`src/rtl/axis_slave_rx.sv`:
```
// AXI4-Stream sink: show-ahead FIFO with backpressure,
// packet length checker and packet/error counters.
module axis_slave_rx #(
  parameter int DATA_WIDTH  = 8,
  parameter int PACKET_SIZE = 8,
  parameter int FIFO_DEPTH  = 16,
  parameter int CNT_WIDTH   = 16
) (
  input  logic                  clk,
  input  logic                  reset_n,
  input  logic [DATA_WIDTH-1:0] s_tdata,
  input  logic                  s_tvalid,
  output logic                  s_tready,
  input  logic                  s_tlast,
  output logic [DATA_WIDTH-1:0] rd_data,
  output logic                  rd_last,
  output logic                  rd_valid,
  input  logic                  rd_en,
  output logic [CNT_WIDTH-1:0]  pkt_count,
  output logic [CNT_WIDTH-1:0]  err_count,
  output logic                  len_err
);

  localparam int AW = $clog2(FIFO_DEPTH);
  localparam int BW = $clog2(PACKET_SIZE);
  localparam logic [AW:0] DEPTH = (AW+1)'(FIFO_DEPTH);
  localparam logic [BW-1:0] BC_LAST = BW'(PACKET_SIZE - 1);

  typedef struct packed {
    logic                  last;
    logic [DATA_WIDTH-1:0] data;
  } entry_t;

  typedef enum logic {IDLE, BODY} state_t;

  entry_t          mem [FIFO_DEPTH];
  entry_t          head;
  logic [AW-1:0]   wr_ptr;
  logic [AW-1:0]   rd_ptr;
  logic [AW:0]     count;
  logic            rdy_en;
  logic            full;
  logic            push;
  logic            pop;
  logic            err;
  state_t          state;
  state_t          state_n;
  logic [BW-1:0]   bc;
  logic [BW-1:0]   bc_n;

  assign full     = (count == DEPTH);
  assign s_tready = rdy_en & ~full;
  assign rd_valid = |count;
  assign push     = s_tvalid & s_tready;
  assign pop      = rd_en & rd_valid;
  assign head     = mem[rd_ptr];
  assign rd_data  = rd_valid ? head.data : '0;
  assign rd_last  = rd_valid & head.last;

  always_ff @(posedge clk) begin
    if (push) mem[wr_ptr] <= '{last: s_tlast, data: s_tdata};
  end

  // full blocks push even when popping: no bypass path
  always_ff @(posedge clk or negedge reset_n) begin
    if (!reset_n) begin
      rdy_en <= 1'b0;
      wr_ptr <= '0;
      rd_ptr <= '0;
      count  <= '0;
    end else begin
      rdy_en <= 1'b1;
      if (push) wr_ptr <= wr_ptr + 1'b1;
      if (pop)  rd_ptr <= rd_ptr + 1'b1;
      unique case ({push, pop})
        2'b10:   count <= count + 1'b1;
        2'b01:   count <= count - 1'b1;
        default: count <= count;
      endcase
    end
  end

  always_ff @(posedge clk or negedge reset_n) begin
    if (!reset_n) begin
      state <= IDLE;
      bc    <= '0;
    end else begin
      state <= state_n;
      bc    <= bc_n;
    end
  end

  always_comb begin
    state_n = state;
    bc_n    = bc;
    err     = 1'b0;
    if (push) begin
      unique case (state)
        IDLE: begin
          if (s_tlast) begin
            err = 1'b1;
          end else begin
            state_n = BODY;
            bc_n    = BW'(1);
          end
        end
        BODY: begin
          if (s_tlast) begin
            err     = (bc != BC_LAST);
            state_n = IDLE;
            bc_n    = '0;
          end else if (bc == BC_LAST) begin
            err     = 1'b1;
            state_n = IDLE;
            bc_n    = '0;
          end else begin
            bc_n = bc + 1'b1;
          end
        end
        default: begin
          state_n = IDLE;
          bc_n    = '0;
        end
      endcase
    end
  end

  always_ff @(posedge clk or negedge reset_n) begin
    if (!reset_n) begin
      pkt_count <= '0;
      err_count <= '0;
      len_err   <= 1'b0;
    end else begin
      len_err <= err;
      if (push && s_tlast) pkt_count <= pkt_count + 1'b1;
      if (err && !(&err_count)) err_count <= err_count + 1'b1;
    end
  end

endmodule

```
`config.mk`:
```
export PLATFORM = ihp-sg13g2
export DESIGN_NAME = axis_slave_rx
export DESIGN_NICKNAME = d
export VERILOG_FILES = /design/src/rtl/axis_slave_rx.sv
export SDC_FILE = /design/constraint.sdc
export NUM_CORES = 1
export LEC_CHECK = 0
export ABC_AREA = 0
export BUFFER_PORTS_ARGS = -buffer_cell sg13g2_buf_1
export CAP_MARGIN = 15
export CORE_MARGIN = 20
export CORE_UTILIZATION = 60
export DETAILED_ROUTE_END_ITERATION = 10
export GPL_ROUTABILITY_DRIVEN = 0
export PLACE_DENSITY = 0.94
export SLEW_MARGIN = 20
export SYNTH_ARGS = -nofsm -noshare
export SYNTH_HDL_FRONTEND = slang
export SYNTH_SLANG_ARGS = --single-unit
```
`constraint.sdc`:
```
create_clock -name clk -period 2.2 [get_ports clk]
set_input_delay 0.44 -clock clk [delete_from_list [all_inputs] [get_ports clk]]
set_output_delay 0.44 -clock clk [all_outputs]
set_load 0.01 [all_outputs]
```
======== Word level (Yosys, flattened, before mapping) ========
Memories as Yosys holds them, arrays and structs flattened.
Cells that the tools add are included.
storage, ports and cells
  bits in registers ....................... 51
  bits in latches ......................... 0
  memories kept ........................... 1
  logic and storage cells ................. 53
  bits of input ports ..................... 13
  output and inout port bits .............. 44
  bits in writable memories ............... 144
  memory bits (read-only) ................. 0
operators by class
  bitwise logic cells ..................... 6
  magnitude comparators ................... 0
  add/sub/neg operators ................... 7
  mux-type cells .......................... 17
  divide/modulo/power cells ............... 0
  multiply operators ...................... 0
  equality and inequality tests ........... 6
  shifts and indexed selects .............. 0
  reduce and logical (&&, ||, !) cells .... 7
memory list
  name  depth  width  read ports  clocked after memory_dff  wr ports  RTL line  text
  mem   16     9      1           0                         1         36        entry_t mem [FIFO_DEPTH];
operators by type and width
  cell                     number
  $add A16 B1 Y16 const B  2
  $reduce_and A16 Y1       1
  $pmux W5 S2              1
  $mux W1                  9
  $mux W3                  3
  $add A4 B1 Y4 const B    2
  $mux W8                  1
  $pmux W3 S2              1
  $add A5 B1 Y5 const B    1
  $eq A5 B5 Y1 const B     1
  $reduce_or A5 Y1         1
  $sub A5 B1 Y5 const B    1
  $and A1 B1 Y1            4
  $pmux W1 S2              2
  $add A3 B1 Y3 const B    1
  $eq A3 B3 Y1 const B     1
  $ne A3 B3 Y1 const B     1
  $eq A2 B1 Y1 const B     1
  $eq A2 B2 Y1 const B     1
  $logic_and A1 B1 Y1      2
  $ne A2 B2 Y1 const B     1
  $not A1 Y1               2
  $reduce_and A2 Y1        1
  $reduce_bool A2 Y1       1
  $logic_not A1 Y1         1

======== Longest topological paths before layout ========
  depth after elaboration ................. 6
  gate-level depth with buffers ........... 8

======== Worst setup path before layout ========
OpenSTA, ideal clock, no wires.
  path type ............................... flip-flop to output port
  start ................................... register rd_ptr[0]
  end ..................................... output port rd_data[0]
  stages on the path, launching flop included .. 7
  setup slack ............................. 0.527 ns
  path buffers ............................ 3
  arrival time ............................ 1.233 ns
  data required time ...................... 1.760 ns
  path through ............................ dfrbpq_1 -> buf_1 -> buf_2 -> buf_2 -> mux4_1 -> mux4_1 -> and2_1
on the way
  cells in the longest elaborated chain, start to end .. 2
RTL lines
  item                      RTL line  text
  start: declaration        39        logic [AW-1:0] rd_ptr;
  start signal: assignment  74        if (pop) rd_ptr <= rd_ptr + 1'b1;
  $mem_v2 Z16 W9            --
  $mux W8                   57        assign rd_data = rd_valid ? head.data : '0;
  end: declaration          15        output logic [DATA_WIDTH-1:0] rd_data,
No other way between the ends.

======== Final worst setup path ========
  start ................................... register rd_ptr[0]
  end ..................................... output port rd_data[2]
The elaborated chain is that of the path after synthesis.

==> run_results.csv <==
group,metric,value,unit
synth,synth_cells,641,
sta,layout_min_cycle_time,2.06,ns
floorplan,tap_cells,0,
finish,fin_cells,899,
sta,timing.final.crit_share,0.937,
grt,grt_overflow,0,
floorplan,coreArea,0.0269,sq mm
synth,ys_ff_latch,195,
placement,dp_hpwl,20300,um
clock_network,htree_levels,5,
pwr,leakagePower,633,nW
placement,dp_slack,0.383,ns
synth,seq_area_frac_synth,0.579,
worst_setup_path,slowest_delay,0.27,ns
sta,setup_slack,0.139,ns
clock_network,cts_hold_buf,0,
clock_network,numCtsBuffers,49,
sta,drv_slew,0,
synth,yosysTopAreaCellShare,0.579,
placement,placedCellCount,846,
worst_setup_path,crit_chain,"buf_4, buf_4, mux4_1, mux4_1, and2_1, buf_1",
worst_setup_path,worst-path-max-fanout,8,
finish,drive_gt1_frac,0.0756,
synth,syn_avg_cell_area,25.7,sq um
sta,drv_fanout,1,
detailed_routing,wl_metal3,12300,um
finish,fillers,993,
floorplan,rows,43,
detailed_routing,drt-pass1-iter-count,4,
detailed_routing,drtIter0Drc,332,
clock_network,cts_buffer_depth,3,
placement,port_buffers,56,
synth,ys_warn_count,1,
synth,synth.most_common_cell,"dfrbpq_1",
sta,setup_viol,0,
floorplan,dieWidth,206,um
worst_setup_path,worstSetupEndpointType,"output port",
sta,grt_setup_unrepaired,"no",
floorplan,die_h,206,um
synth,synthTopCellsByArea,"dfrbpq_1 58%, mux2_1 16%, mux4_1 10%, xnor2_1 2.6%, nand2_1 1.6%",
sta,hold_violations,0,
finish,area_delta_synth_final,17.4,%
worst_setup_path,critical_path_class,"flop to output port",
floorplan,start_util,0.613,
detailed_routing,wl_per_cell,33.0,um
status,status,"finished with violations",
floorplan,die-area,0.0423,sq mm
worst_setup_path,path_delay_family,"multiplexers",
worst_setup_path,cp_data_required_time,1.76,ns
grt,grt_usage,0.0961,
clock_network,clock_latency,0.38,ns
clock_network,cts_tree,"built",
worst_setup_path,cp_slowest_cell,"mux4_1",
worst_setup_path,crit_buf_inv,3,
synth,synthesis.area,0.0165,sq mm
synth,yosys.area.top_type,"dfrbpq_1",
detailed_routing,drc,0,
sta,max_freq,485,MHz
finish,stdcell_area,0.0194,sq mm
sta,slew_headroom,0.833,
worst_hold_path,holdCritPathClass,"flop to flop",
synth,synth_ff_type,"dfrbpq_1",
clock_network,clk_pin_slew,0.03,ns
grt,grt_max_degree,17,
pwr,irDropWorstVdd,7.39,mV
synth,synth_top_cells_by_count,"195 x dfrbpq_1, 145 x mux2_1, 45 x mux4_1",
detailed_routing,metal2_length,16000,um
grt,grt_first_pass_wirelength,45600,um
finish,diodes,0,
floorplan,pin_count,57,
flow_run,drv_cap,0,
worst_setup_path,worstPathArrival,1.62,ns
grt,antenna_found_initial,0,
pwr,power.density,708,mW/mm^2
synth,synthDistinctLibCells,33,
sta,tightest_slew,0.418,ns
finish,final_nets,911,
status,violations,"max-fanout violations",
detailed_routing,vias_per_cell,6.52,
detailed_routing,metal4_length,1460,um
detailed_routing,drtAntennaViolNets,0,
sta,setup_tns,0,ns
placement,placed_area,0.0178,sq mm
clock_network,cts-root-buf,"buf_8",
detailed_routing,wl,29700,um
sta,clock-skew-final,0.00735,ns
worst_setup_path,cp-start-kind,"flop",
grt,first_global_vias,6205,
detailed_routing,vias,5865,
clock_network,clock_sinks,195,
[placed cells by master (no fill, tap or decap), types with 7 or more instances in the layout]
cell type | Yosys | layout
o21ai_1 | 9 | 9
mux2_1 | 145 | 145
tiehi | 1 | 145
dfrbpq_1 | 195 | 194
a21oi_1 | 11 | 11
nand2_1 | 37 | 37
buf_8 | 9 | 34
mux4_1 | 45 | 45
and2_1 | 12 | 12
buf_16 | 0 | 16
buf_2 | 15 | 7
xor2_1 | 7 | 7
nor2_1 | 7 | 7
xnor2_1 | 30 | 30
nor3_1 | 9 | 9
buf_1 | 33 | 112
inv_1 | 13 | 16
nand4_1 | 8 | 8
nand3_1 | 20 | 20
[cell families (layout without fill, tap and decap cells)]
group                     count (synthesis)  in the layout  share of synthesized area
muxes                                   192            192                      0.266
and+or+nand+nor                         120            120                     0.0657
AOI/OAI and AO/OA                        23             23                     0.0135
other                                     1            145                   0.000440
buffers and inverters                    73            187                     0.0426
DFF                                     195            195                      0.579
xor gates and xnor gates                 37             37                     0.0326
[flip-flops by register name, indices dropped and copies added (netlist names), 3 cells and up]
register	cells
mem	144
err_count	16
pkt_count	16
count	5
rd_ptr	4
wr_ptr	4
bc	3
[power by group]
group	switching [mW]	internal [mW]
Combinational	1.22	1.92
Clock	1.09	2.16
Sequential	0.629	6.67
[final cells by class]
cell class                 instances  area [sq um]  area share
inverter                          13          70.8     0.00366
multi-input combinational        372          6230       0.322
clock inverter                     3          16.3    0.000844
sequential                       195          9550       0.494
tie                              145          1050      0.0544
clock buffer                      49          1500      0.0777
timing repair buffer             122           929      0.0480
[worst register-to-register path, stage delays in order (launching register included)]
cell and delay, ns:
dfrbpq_1 0.25, nor4_2 0.10, buf_1 0.15, a21o_1 0.23, nor3_1 0.28, nand2_1 0.33, buf_1 0.22, mux2_1 0.19
[metrics by stage]
| step | hold WS, ns | power, mW | utilization |
|---|---|---|---|
| finish | 0.274 | 13.7 | 0.719 |
| global route | 0.258 | 14.2 | 0.719 |
| CTS | 0.266 | 13.7 | 0.719 |
| detailed placement | 0.271 | 10.4 | 0.662 |
| global placement | 0.268 | 10.2 | 0.662 |
| floorplan | 0.283 | 9.52 | - |
[metal layers]
layer	share of wire	vias to the layer above	global-route usage
Metal5	0.0012	-	0
Metal4	0.049	5	0.00371
Metal3	0.41	209	0.142
Metal2	0.54	2787	0.253
Metal1	-	2864	-
[final timing paths]
check	start	end	slack (ns)	cells past startpoint
hold / removal	pkt_count[15]	pkt_count[15]	0.27	1
setup reg to reg	count[0]	mem[2][1]	0.33	7
setup / recovery	rd_ptr[0]	rd_data[2]	0.14	6
hold reg to reg	pkt_count[15]	pkt_count[15]	0.27	1
max in group asynchronous	reset_n	count[4]	1.28	3
min in group asynchronous	reset_n	pkt_count[1]	0.40	1
[what timing repair did]
action                     in CTS  in global routing
setup buffers                   1                  0
resized for setup               1                  2
pin swaps                       1                  0
setup endpoints to repair       7                  5
Note: power is estimated with default switching activity, not from simulation.
